===== config.mk =====
export PLATFORM = asap7
export DESIGN_NAME = oam_dma_ctrl
export DESIGN_NICKNAME = d
export VERILOG_FILES = /design/src/rtl/oam_dma_ctrl.sv
export SDC_FILE = /design/constraint.sdc
export NUM_CORES = 1
export LEC_CHECK = 0
export ABC_CLOCK_PERIOD_IN_PS = 345
export CORE_ASPECT_RATIO = 1.4
export CORE_MARGIN = 1.5
export CORE_UTILIZATION = 45
export CORNER = BC
export DETAILED_ROUTE_END_ITERATION = 12
export DONT_BUFFER_PORTS = 1
export PLACE_DENSITY = 0.69
export SYNTH_ARGS = -nofsm -noshare
export SYNTH_HDL_FRONTEND = slang
export SYNTH_SLANG_ARGS = --single-unit

===== constraint.sdc =====
# times in ps, capacitances in fF
create_clock -name clk -period 345 [get_ports clk]
set_input_delay 34.5 -clock clk [delete_from_list [all_inputs] [get_ports clk]]
set_output_delay 34.5 -clock clk [all_outputs]
set_load 10 [all_outputs]

===== src/rtl/oam_dma_ctrl.sv =====
// oam_dma_ctrl: sprite DMA bus master that halts the CPU through rdy and copies one page to DEST_ADDR.
// Build option: define OAM_DMA_ALIGN_EN to insert the parity-dependent ALIGN2 dummy cycle.
module oam_dma_ctrl #(
  parameter int unsigned           ADDR_WIDTH = 16,
  parameter int unsigned           REG_WIDTH  = 8,
  parameter logic [ADDR_WIDTH-1:0] TRIG_ADDR  = 16'h4014,
  parameter logic [ADDR_WIDTH-1:0] DEST_ADDR  = 16'h2004,
  parameter int unsigned           XFER_LEN   = 256
) (
  input  logic                  clk,
  input  logic                  reset,
  input  logic [ADDR_WIDTH-1:0] cpu_addr,
  input  logic [REG_WIDTH-1:0]  cpu_dout,
  input  logic                  cpu_r_w_n,
  input  logic [REG_WIDTH-1:0]  mem_dout,
  output logic                  rdy,
  output logic                  bus_grant,
  output logic [ADDR_WIDTH-1:0] dma_addr,
  output logic [REG_WIDTH-1:0]  dma_dout,
  output logic                  dma_r_w_n,
  output logic                  busy,
  output logic                  done
);

  localparam int unsigned CNT_W = 9;
  localparam int unsigned OFS_W = 8;

  typedef enum logic [2:0] {
    S_IDLE   = 3'd0,
    S_HALT   = 3'd1,
    S_ALIGN  = 3'd2,
    S_ALIGN2 = 3'd3,
    S_READ   = 3'd4,
    S_WRITE  = 3'd5,
    S_DONE   = 3'd6
  } state_t;

  state_t                  state_q;
  state_t                  state_d;
  logic [REG_WIDTH-1:0]    page_q;
  logic [REG_WIDTH-1:0]    page_d;
  logic [CNT_W-1:0]        count_q;
  logic [CNT_W-1:0]        count_d;
  logic [CNT_W-1:0]        count_inc_c;
  logic                    trig_c;
  logic                    last_c;
  logic                    align_c;

  logic                    rdy_d;
  logic                    bus_grant_d;
  logic [ADDR_WIDTH-1:0]   dma_addr_d;
  logic [REG_WIDTH-1:0]    dma_dout_d;
  logic                    dma_r_w_n_d;
  logic                    busy_d;
  logic                    done_d;

  // Trigger only counts while idle; later writes to TRIG_ADDR are ignored.
  assign trig_c      = (state_q == S_IDLE) && !cpu_r_w_n && (cpu_addr == TRIG_ADDR);
  assign count_inc_c = count_q + CNT_W'(1);
  assign last_c      = (count_inc_c == CNT_W'(XFER_LEN));

`ifdef OAM_DMA_ALIGN_EN
  logic parity_q;

  // Free-running cycle parity used to align the first read to the CPU's get/put phase.
  always_ff @(posedge clk or posedge reset) begin
    if (reset) parity_q <= 1'b0;
    else       parity_q <= ~parity_q;
  end

  assign align_c = parity_q;
`else
  assign align_c = 1'b0;
`endif

  // State register.
  always_ff @(posedge clk or posedge reset) begin
    if (reset) state_q <= S_IDLE;
    else       state_q <= state_d;
  end

  // Next-state logic; HALT waits out CPU write cycles because the 6502 ignores rdy on writes.
  always_comb begin
    state_d = state_q;
    unique case (state_q)
      S_IDLE:   if (trig_c)    state_d = S_HALT;
      S_HALT:   if (cpu_r_w_n) state_d = S_ALIGN;
      S_ALIGN:  state_d = align_c ? S_ALIGN2 : S_READ;
      S_ALIGN2: state_d = S_READ;
      S_READ:   state_d = S_WRITE;
      S_WRITE:  state_d = last_c ? S_DONE : S_READ;
      S_DONE:   state_d = S_IDLE;
      default:  state_d = S_IDLE;
    endcase
  end

  // Output/datapath decode from the next state so every output leaves a flop.
  always_comb begin
    page_d      = page_q;
    count_d     = count_q;
    rdy_d       = 1'b1;
    bus_grant_d = 1'b0;
    dma_addr_d  = '0;
    dma_dout_d  = dma_dout;
    dma_r_w_n_d = 1'b1;
    busy_d      = 1'b0;
    done_d      = 1'b0;

    if (trig_c) begin
      page_d  = cpu_dout;
      count_d = '0;
    end else if (state_q == S_WRITE) begin
      count_d = count_inc_c;
    end

    if (state_q == S_READ) dma_dout_d = mem_dout;

    unique case (state_d)
      S_IDLE: begin
        rdy_d = 1'b1;
      end
      S_HALT, S_ALIGN, S_ALIGN2: begin
        rdy_d  = 1'b0;
        busy_d = 1'b1;
      end
      S_READ: begin
        rdy_d       = 1'b0;
        busy_d      = 1'b1;
        bus_grant_d = 1'b1;
        // Source offset is count[7:0] only, so the read never leaves the page.
        dma_addr_d  = ADDR_WIDTH'({page_d, count_d[OFS_W-1:0]});
      end
      S_WRITE: begin
        rdy_d       = 1'b0;
        busy_d      = 1'b1;
        bus_grant_d = 1'b1;
        dma_r_w_n_d = 1'b0;
        dma_addr_d  = DEST_ADDR;
      end
      S_DONE: begin
        rdy_d  = 1'b1;
        busy_d = 1'b1;
        done_d = 1'b1;
      end
      default: begin
        rdy_d = 1'b1;
      end
    endcase
  end

  // Datapath and output registers.
  always_ff @(posedge clk or posedge reset) begin
    if (reset) begin
      page_q    <= '0;
      count_q   <= '0;
      rdy       <= 1'b1;
      bus_grant <= 1'b0;
      dma_addr  <= '0;
      dma_dout  <= '0;
      dma_r_w_n <= 1'b1;
      busy      <= 1'b0;
      done      <= 1'b0;
    end else begin
      page_q    <= page_d;
      count_q   <= count_d;
      rdy       <= rdy_d;
      bus_grant <= bus_grant_d;
      dma_addr  <= dma_addr_d;
      dma_dout  <= dma_dout_d;
      dma_r_w_n <= dma_r_w_n_d;
      busy      <= busy_d;
      done      <= done_d;
    end
  end

endmodule


# Yosys cells after proc, flatten, opt, wreduce, memory -nomap -nowiden
# Cells that the tools add are included.
[word_totals] out_inout_bits=29 ff_bits=49 wordCells=47
[classes] n_addsub=1 n_eq_ne=13 reduce_logical=9 muxes=13
[op_table] operator="one-hot mux 16 bit (2 select lines)" count=1
[op_table] operator="two-way mux 9 bit" count=2
[op_table] operator="equality test 16 x 15 -> 1 bit (second input constant)" count=1
[op_table] operator="equality test 3 bit (second input constant)" count=5
[op_table] operator="one-hot mux 3 bit (5 select lines)" count=1
[op_table] operator="equality test 3 x 2 -> 1 bit (second input constant)" count=4
[op_table] operator="adder 9 x 1 -> 9 bit (second input constant)" count=1
[op_table] operator="equality test 9 bit (second input constant)" count=1
[op_table] operator="two-way mux 8 bit" count=1
[op_table] operator="equality test 3 x 1 -> 1 bit (second input constant)" count=2
[op_table] operator="two-way mux 3 bit" count=2
[op_table] operator="OR reduction 6 bit" count=1
[op_table] operator="two-way mux 1 bit" count=5
[op_table] operator="OR reduction 5 bit" count=1
[op_table] operator="OR reduction 2 bit" count=2
[op_table] operator="logical NOT 3 bit" count=1
[op_table] operator="logical AND 1 bit" count=2
[op_table] operator="two-way mux 2 bit" count=1
[op_table] operator="nonzero test 2 bit" count=1
[op_table] operator="logical NOT 1 bit" count=1

# Depth between registers and ports, before layout
# Gate-level depths: netlist of run 1.
[logic_depth] word_depth=8 depth_mapped=7

# Worst setup path before layout of run 1
# No wires, ideal clock.
[synth_timing] kind="register -> register" start="register count_q[0]" end="register dma_addr[10]" setup_ps=4.9 path_stages_with_launch=6 t_required_ps=340.1 path_buffers=1 setup_slack_ps=166.7 period_less_slack_ps=178.3 arrival_ps=173.4 cell_sequence="DFFASRHQNx1 > OR3x1 > OR4x2 > OR3x2 > BUFx6f > AND3x2"
[synth_between] elab_chain_len=6 word_cells_on_any_way=7
[synth_lines] item="from (decl)" line_no="42" source="logic [CNT_W-1:0] count_q;"
[synth_lines] item="from (signal assigned)" line_no="165" source="count_q <= count_d;"
[synth_lines] item="adder 9 x 1 -> 9 bit *" line_no="59" source="assign count_inc_c = count_q + CNT_W'(1);"
[synth_lines] item="equality test 9 bit *" line_no="60" source="assign last_c = (count_inc_c == CNT_W'(XFER_LEN));"
[synth_lines] item="two-way mux 2 bit *" line_no="91" source="S_WRITE: state_d = last_c ? S_DONE : S_READ;"
[synth_lines] item="one-hot mux 3 bit (5 select lines) *" line_no="85" source="unique case (state_q)"
[synth_lines] item="equality test 3 bit" line_no="118" source="unique case (state_d)"
[synth_lines] item="one-hot mux 16 bit (2 select lines) *" line_no="118"
[synth_lines] item="named net dma_addr_d[10]" line_no="51" source="logic [ADDR_WIDTH-1:0] dma_addr_d;"
[synth_lines] item="to (signal assigned)" line_no="168" source="dma_addr <= dma_addr_d;"
[synth_lines] item="to (decl)" line_no="18" source="output logic [ADDR_WIDTH-1:0] dma_addr,"
# Mark *: on every way through the listed nets, which the timed path passes. The rest lies on a longest branch.
# A chain may end at the register's enable or synchronous reset.

# Final worst setup path of run 1
[layout_timing] start="register state_q[2]" end="register count_q[5]"
[layout_between] elab_chain_len=4 word_cells_on_any_way=6
[layout_lines] item="from (decl)" line_no="38" source="state_t state_q;"
[layout_lines] item="from (signal assigned)" line_no="79" source="else state_q <= state_d;"
[layout_lines] item="logical NOT 3 bit" line_no="58" source="assign trig_c = (state_q == S_IDLE) && !cpu_r_w_n && (cpu_addr == TRIG_ADDR);"
[layout_lines] item="logical AND 1 bit (2 in a row)" line_no="58"
[layout_lines] item="two-way mux 9 bit *" line_no="109" source="if (trig_c) begin"
[layout_lines] item="named net count_d[5]" line_no="43" source="logic [CNT_W-1:0] count_d;"
# Mark *: on every way through the listed nets, which the timed path passes. The rest lies on a longest branch. The select of a mux whose other input is x is not followed.

==> out/summary.md, run 1 <==
After legalization and detailed placement, the total HPWL measured 479 µm. Walking the worst path, the cells encountered are NAND2x1 -> OR4x1 -> OR2x2 -> AND3x2. The area fraction of the dominant cell type after synthesis was 54.1%; the maximum root-to-sink buffer count was 2.

Based on the critical path, the design can be clocked at up to 4.57 GHz. Clock buffer count from CTS: 5. The worst register-to-register path ends at count_q[5]$_DFF_PP0_.

The global route total overflow is 0. The number of global-route vias before repair came out at 1909. The total via count after detailed routing is 2069, and the detail-routed via count per cell is 5.96. The die outline height is 13.3 µm, and the accumulated negative setup slack is 0 ps. The floorplan step defined a die boundary enclosing 138 µm². The tools report the leakage dissipation as 0.0165 µW. The logs give 0 for the number of antenna-violating nets in the routed design and 0 for the number of antenna cells inserted. The register-to-register setup slack is 126 ps. In this run the horizontal extent of the chip is 10.4 µm. The most used flip-flop cell after synthesis is DFFASRHQNx1_ASAP7_75t_R.

The worst path in the final design needs a cycle of 219 ps, including I/O delays and setup. The filler cells instantiated in the layout total 399. For this run, design rule violations remaining after detail routing come to 0.

Count of port buffers added during placement: 0. The tools report the register cell area after layout as 18.6 µm². In the final design database the tool counted 308 nets. The count of cells along the worst hold path was 2. After layout, the design draws a total of 779 µW.

Global routing used 5.51% of the available tracks across all layers. For this design the top-level I/O count stands at 64. The run gives 616 µm as the final routed wirelength across all metal layers. The number of rows in the core area is 37, and the share of the clock period used by the worst path after layout is 63.4%. The number of max-slew violations in the final report is 0. The maximum fanout along the worst path was 10; the required time of the critical path was 374 ps. The startpoint identified for the worst hold timing path is mem_dout[3]. For the worst endpoint data arrival time, the log shows 248 ps. For the area of the multi-input gates, the log shows 11.9 µm².

Sorting the synthesized cells by area gives the leading types as DFFASRHQNx1_ASAP7_75t_R, INVx1_ASAP7_75t_R, OA21x2_ASAP7_75t_R, NAND2x1_ASAP7_75t_R, AND3x2_ASAP7_75t_R. Per-instance average area after synthesis: 0.156 µm². Counting instances in the post-synthesis netlist gives the leading cell types as DFFASRHQNx1_ASAP7_75t_R, INVx1_ASAP7_75t_R, OA21x2_ASAP7_75t_R. Setup violations remaining at the end of the flow were counted as 0. The slew at the pin with the worst max-slew slack was 158 ps. The flow ran to the end, and the final reports show no timing, DRC or antenna violations.

For the worst flop-to-flop path, the logic depth is 4. The largest single stage delay on the critical path is 69 ps. The number of failing hold endpoints at the final stage was 0. TritonCTS built the clock tree. At the later pin of the worst-skew pair, clock insertion delay measures 42 ps. The tools report the number of iterations in the first detailed-routing pass as 4.

For the largest net degree at the start of global routing, the log shows 26. The min-delay analysis places its worst path in the category input port to flop. The library cell occupying the most area in the post-synthesis netlist was DFFASRHQNx1_ASAP7_75t_R. The region available for standard cell placement spans 73.4 µm². The average wire length per cell after detail routing was 1.78 µm; the post-synthesis cell count was 220.

After clock tree synthesis, the clock-pin slew on the worst setup and hold paths is 31 ps. Setup repair after global routing left no endpoint under its margin. Mapped cell area: 34.3 µm². The slowest stage of the critical path belongs to the cell DFFASRHQNx1_ASAP7_75t_R. After routing the design area is 38.4 µm². The initial detailed-routing violation count is 33. The worst setup path is captured at a flop.

The critical path class was flop to flop. For this design the ratio of total power to cell area is 20300 nW/µm². For the final database, setup skew stands at 4.46 ps. Synthesis instantiated 35 different standard cells from the library.

Across the VDD grid, the largest voltage drop is 4.72 mV. The tree is rooted in a BUFx2_ASAP7_75t_R. Once the floorplan was initialized, standard cells occupied 46.8% of the core. The layout-stage area growth over the synthesis result works out to 12.0%. For hold timing, the worst endpoint is dma_dout[3]$_DFFE_PP0P_. The share of the Yosys chip area taken by registers is 54.1%. Startpoint of the worst register-to-register path: state_q[2]$_DFF_PP0_.

Routability-driven placement finished with a final weighted congestion of 0.496. The worst setup path is launched from a flop. Counting every sink on the clock net gives 49. The warning count from the yosys run was 1.

The post-synthesis register bit count was 49; the count of max-cap constraint violations was 0. The worst slew margin relative to its limit was 50.8%; the post-CTS resize count was 0. In the final layout, the share of cells above drive strength 1 is 27.8%.

Of all flip-flops after synthesis, the portion carrying an async set or reset was 100%. The logs give 959 µm for the first-pass GRT wire length and 37.1 µm² for the placement-stage cell area. The run gives 2 as the H-tree depth.
[routing by layer]
| layer | share of wire [%] | wire [µm] | GRT usage (%) | up-vias |
|---|---|---|---|---|
| M7 | 0 | 0 | 0 | - |
| M5 | 10 | 64 | 4.24 | 2 |
| M6 | 0 | 0 | 0 | 0 |
| M1 | - | - | - | 758 |
| M4 | 9.1 | 56 | 1.99 | 52 |
| M2 | 32 | 199 | 10.6 | 1123 |
| M3 | 48 | 296 | 10.5 | 134 |
[kinds of logic after synthesis]
family          count (synthesis)  share of synthesized area, %
buf+inv                        63                          11.1
xor+xnor                        5                          2.34
compound gates                 29                          11.0
other cells                     1                         0.127
flops                          49                          54.1
simple gates                   73                          21.4
[layout by cell type (no fill, tap or decap), types with 6 or more instances in the layout]
cell	Yosys	final
NAND2x1_ASAP7_75t_R	13	13
OR3x1_ASAP7_75t_R	12	12
OA21x2_ASAP7_75t_R	17	17
DFFASRHQNx1_ASAP7_75t_R	49	49
BUFx2_ASAP7_75t_R	2	14
TIEHIx1_ASAP7_75t_R	1	49
OR4x1_ASAP7_75t_R	7	7
OR2x2_ASAP7_75t_R	6	6
AND3x2_ASAP7_75t_R	11	11
INVx1_ASAP7_75t_R	49	49
[worst max path at each step]
stage	from	endpoint	slack, ps	depth (start not counted)
after CTS	state_q[2]$_DFF_PP0_	dma_addr[1]$_DFF_PP0_	128	4
after global placement	state_q[2]$_DFF_PP0_	dma_addr[1]$_DFF_PP0_	135	4
final	state_q[2]$_DFF_PP0_	count_q[5]$_DFF_PP0_	126	4
after floorplan	count_q[0]$_DFF_PP0_	dma_addr[10]$_DFF_PP0_	167	5
after global routing	state_q[2]$_DFF_PP0_	dma_addr[0]$_DFF_PP0_	120	4
after detailed placement	state_q[2]$_DFF_PP0_	dma_addr[0]$_DFF_PP0_	132	4
[layout make-up]
| class | instances | area share (%) |
|---|---|---|
| Clock buffer | 6 | 1.55 |
| Clock inverter | 1 | 0.190 |
| Timing Repair Buffer | 10 | 1.93 |
| Sequential cell | 49 | 48.3 |
| Inverter | 51 | 5.88 |
| Tap cell | 74 | 5.61 |
| Tie cell | 49 | 5.57 |
| Multi-Input combinational cell | 107 | 30.9 |
[what timing repair did]
| item | 4_1_cts | 5_1_grt |
|---|---|---|
| endpoints found under the hold margin | 9 | 0 |
| setup buffers | 0 | 0 |
| hold buffers | 9 | 0 |
[worst max-delay path, delay by kind of cell (launching register included)]
family           cells  cell delay (ps)
AND/OR/NAND/NOR      4              131
flip-flops           1               69
[flip-flops by register name (all words and copies together), names as in the netlist]
register	cells
dma_addr	16
count_q	9
dma_dout	8
page_q	8
state_q	3
bus_grant	1
busy	1
dma_r_w_n	1
done	1
rdy	1
[power breakdown]
part | internal [µW] | switching, µW | leakage [µW]
clock | 41.2 | 67.1 | 0.000495
combinational | 131 | 247 | 0.0107
sequential | 243 | 49.4 | 0.00532
[metrics by stage]
step / hold slack, ps / instances / utilization, % / worst slack [ps]
after global routing: 0.366 / 347 / 52.4 / 120
after floorplan: 39.4 / 268 / - / 167
after CTS: 2.83 / 347 / 52.4 / 128
after global placement: 39.6 / 331 / 50.6 / 135
after detailed placement: 39.7 / 331 / 50.6 / 132
final: 3.92 / 347 / 52.4 / 126
No activity file was read; power rests on OpenSTA's default activity.
==> run 2, diff against run 1 <==
--- a/config.mk
+++ b/config.mk
@@ -5,14 +5,14 @@
 export SDC_FILE = /design/constraint.sdc
 export NUM_CORES = 1
 export LEC_CHECK = 0
-export ABC_CLOCK_PERIOD_IN_PS = 345
+export ABC_CLOCK_PERIOD_IN_PS = 190
 export CORE_ASPECT_RATIO = 1.4
 export CORE_MARGIN = 1.5
 export CORE_UTILIZATION = 45
 export CORNER = BC
 export DETAILED_ROUTE_END_ITERATION = 12
 export DONT_BUFFER_PORTS = 1
-export PLACE_DENSITY = 0.69
+export PLACE_DENSITY = 0.71
 export SYNTH_ARGS = -nofsm -noshare
 export SYNTH_HDL_FRONTEND = slang
 export SYNTH_SLANG_ARGS = --single-unit
==> constraint.sdc (replaced) <==
# times in ps, capacitances in fF
create_clock -name clk -period 190 [get_ports clk]
set_input_delay 19 -clock clk [delete_from_list [all_inputs] [get_ports clk]]
set_output_delay 19 -clock clk [all_outputs]
set_load 10 [all_outputs]
==> run 2 against run 1 <==
  * Sequential power up 71%
  * Non-clock buffer count up 59
  * Worst setup slack worse by 130 ps
  * Largest cell class unchanged
==> out/summary.md, run 2 (synthesis results as in run 1) <==
The run finished with clean final reports. In this run the deepest clock path goes through 2 buffers. For hold timing, the worst endpoint is page_q[7]$_DFF_PP0_.

Derived from the worst setup path, the maximum achievable clock frequency is 5.29 GHz. The tools report the nature of the critical path endpoint as a flop. The initial utilization of the core area, before any placement, comes to 46.8%. The floorplan step defined a die boundary enclosing 138 µm². In this run, flip-flops and latches consume 32.1% of the power.

The first detailed-routing pass ran for 2 iterations. The count of cells along the worst hold path was 3. Measured in cells, the most critical reg-to-reg path has a length of 5.

Summed over all nets, wire length on M3 after detailed routing comes to 344 µm. The library cell used most frequently in the layout, excluding fill and tap cells, is BUFx2_ASAP7_75t_R. The register with the most flip-flops was dma_addr. Across the routed clock network, the largest skew measured is 4.49 ps. The tool flagged a number of max-cap violations equal to 0.

For the worst setup path, the data required time is 230 ps. The largest registers in the layout are dma_addr: 16 flops, count_q: 9 flops. The total via count after detailed routing is 2315, and the setup violation total in the final timing report is 0. The global route total overflow is 0, and the final non-filler cell total is 407.

The number of global-route vias before repair is 2194, and the share of the clock period used by the worst path after layout is 99.4%. The critical path class was flop to flop. The tools report the number of remaining DRC errors as 0. The number of antenna-violating nets in the routed design came out at 0. The clock latency at the later pin of the worst-skew pair was 43 ps; the detail-routed via count per cell was 5.69. The area of the multi-input gates is 12.1 µm². The region available for standard cell placement spans 73.4 µm².

The clock network is responsible for 11.5% of the overall power. The average wire length per cell after detail routing was 1.62 µm; the overall fraction of global-route tracks in use was 5.92%. The horizontal die dimension came out at 10.4 µm. Critical register-to-register path endpoint: dma_addr[14]$_DFF_PP0_. The register with the most flip-flops in the layout has 16 of them.

After filler insertion, the fill cell instance count of the layout stands at 378. The startpoint of the worst register-to-register path was count_q[2]$_DFF_PP0_. The logs give 0 for the number of max-slew violations in the final report and 0.505 for the routability congestion estimate from global placement. The logs give 31 for the initial detailed-routing violation count and 229 ps for the worst endpoint data arrival time. The tools report the internal power contribution as 850 µW.

Wires add up to 661 µm. The min-delay analysis places its worst path in the category input port to flop. Clock tree synthesis selected as its root buffer the cell BUFx2_ASAP7_75t_R. The tools report the register cell area after layout as 18.6 µm². For the pin with the worst max-slew slack, the measured transition is 67.5 ps. 64 I/O pins were placed. Relative to the synthesized area, the layout overhead comes to 26.4%.

The library cells used most frequently in the layout, excluding fill and tap cells, are BUFx2_ASAP7_75t_R, INVx1_ASAP7_75t_R, DFFASRHQNx1_ASAP7_75t_R, TIEHIx1_ASAP7_75t_R, BUFx3_ASAP7_75t_R. Port buffering added 0 buffers. The run gives 1 ps as the register-to-register setup slack. The leakage dissipation is 0.0208 µW, and the power density over the cells is 35800 nW/µm². The run gives 26 as the largest net degree at the start of global routing.

The detailed-routed wire length on M4 is 55 µm, and the peak supply drop is 9.24 mV. The tree built by TritonCTS fans out to 49 sinks. After legalization and detailed placement, the total HPWL measured 502 µm.

The die outline height was 13.3 µm; the M2 wire length was 217 µm. Clock tree synthesis inserted a total of 5 buffers. For the number of failing hold endpoints at the final stage, the log shows 0.

STA classifies the critical path startpoint as a flop. For this run, the share of the core covered by cells in the final layout is 59.1%. First-pass GRT wire length: 1060 µm. Headroom to the max-slew limit came out at 78.9%. The H-tree was split into 2 levels.

Along the worst path, the maximum fanout reaches 11. The post-route minimum period is 189 ps, and the proportion of layout cells with a drive suffix above 1 is 41.1%. Of the total power, combinational logic draws 56.4%. Of the total power, the share spent switching nets is 45.3%. The number of cells in the design after placement was 347; the clock slew seen by the registers of the worst setup and hold paths was 32 ps.

After floorplanning, the core was divided into 37 placement rows. The number of antenna cells inserted was 0. The analysis attributes to net switching a power of 705 µW. TritonCTS built the clock tree. In this run the most critical hold path is launched from cpu_dout[7].

At the end of the flow, the number of nets in the layout was 367.
## run 2: cell count changes in the layout (fill, tap and decap cells not counted), sizes merged
cell	change
BUF	+59
INV	+1
## run 2: worst max-delay path by stage
stage	start	end
finish	count_q[2]$_DFF_PP0_	dma_addr[14]$_DFF_PP0_
detailed placement	state_q[0]$_DFF_PP0_	dma_addr[3]$_DFF_PP0_
CTS	state_q[1]$_DFF_PP0_	dma_addr[3]$_DFF_PP0_
floorplan	count_q[0]$_DFF_PP0_	dma_addr[10]$_DFF_PP0_
global route	state_q[1]$_DFF_PP0_	dma_addr[14]$_DFF_PP0_
global placement	state_q[2]$_DFF_PP0_	dma_addr[3]$_DFF_PP0_
## run 2: worst max-delay path, stage by stage (launching register included)
cell,delay [ps]
DFFASRHQNx1_ASAP7_75t_R,52
OR3x1_ASAP7_75t_R,23
OR4x2_ASAP7_75t_R,41
OR3x2_ASAP7_75t_R,35
BUFx6f_ASAP7_75t_R,18
AND3x2_ASAP7_75t_R,15
## run 2: what timing repair did
| item | in CTS | in global routing |
|---|---|---|
| hold endpoints to repair | 31 | 6 |
| hold buffers | 40 | 6 |
| endpoints found under the setup margin | 4 | 13 |
| gates resized for setup | 0 | 2 |
| setup buffers | 3 | 3 |
## run 2: through the flow
stage               power [µW]  hold WS [ps]  area [µm²]  worst slack [ps]  setup TNS (ps)
floorplan                 1230          23.9        36.4              11.7               0
global placement          1270          24.1        38.6              5.84               0
detailed placement        1270          24.1        38.6              4.03               0
CTS                       1540        0.0840        42.5             0.767               0
global route              1600         0.112        43.4            -0.470          -0.470
finish                    1550          2.80        43.4              1.13               0
## run 2: cell type report
class                      instances  share of cell area (%)
tie                               49                    4.94
clock inverter                     2                   0.403
inverter                          51                    5.21
tap                               74                    4.97
timing repair buffer              69                    12.8
sequential                        49                    42.8
clock buffer                       6                    1.01
multi-input combinational        107                    27.9
## run 2: per-layer routing
| metal | up-vias | track usage (%) | part of all wire, % |
|---|---|---|---|
| M1 | 877 | - | - |
| M2 | 1253 | 11.3 | 33 |
| M3 | 144 | 12.8 | 52 |
| M4 | 41 | 1.87 | 8.3 |
| M5 | 0 | 2.90 | 6.7 |
| M6 | 0 | 0 | 0 |
| M7 | - | 0 | 0 |
## run 2: power by group through the flow
stage               Sequential (µW)  Combinational (µW)  Clock, µW
global route                    504                 905        195
global placement                527                 738          0
CTS                             501                 853        183
finish                          499                 877        178
detailed placement              528                 743          0
floorplan                       505                 726          0
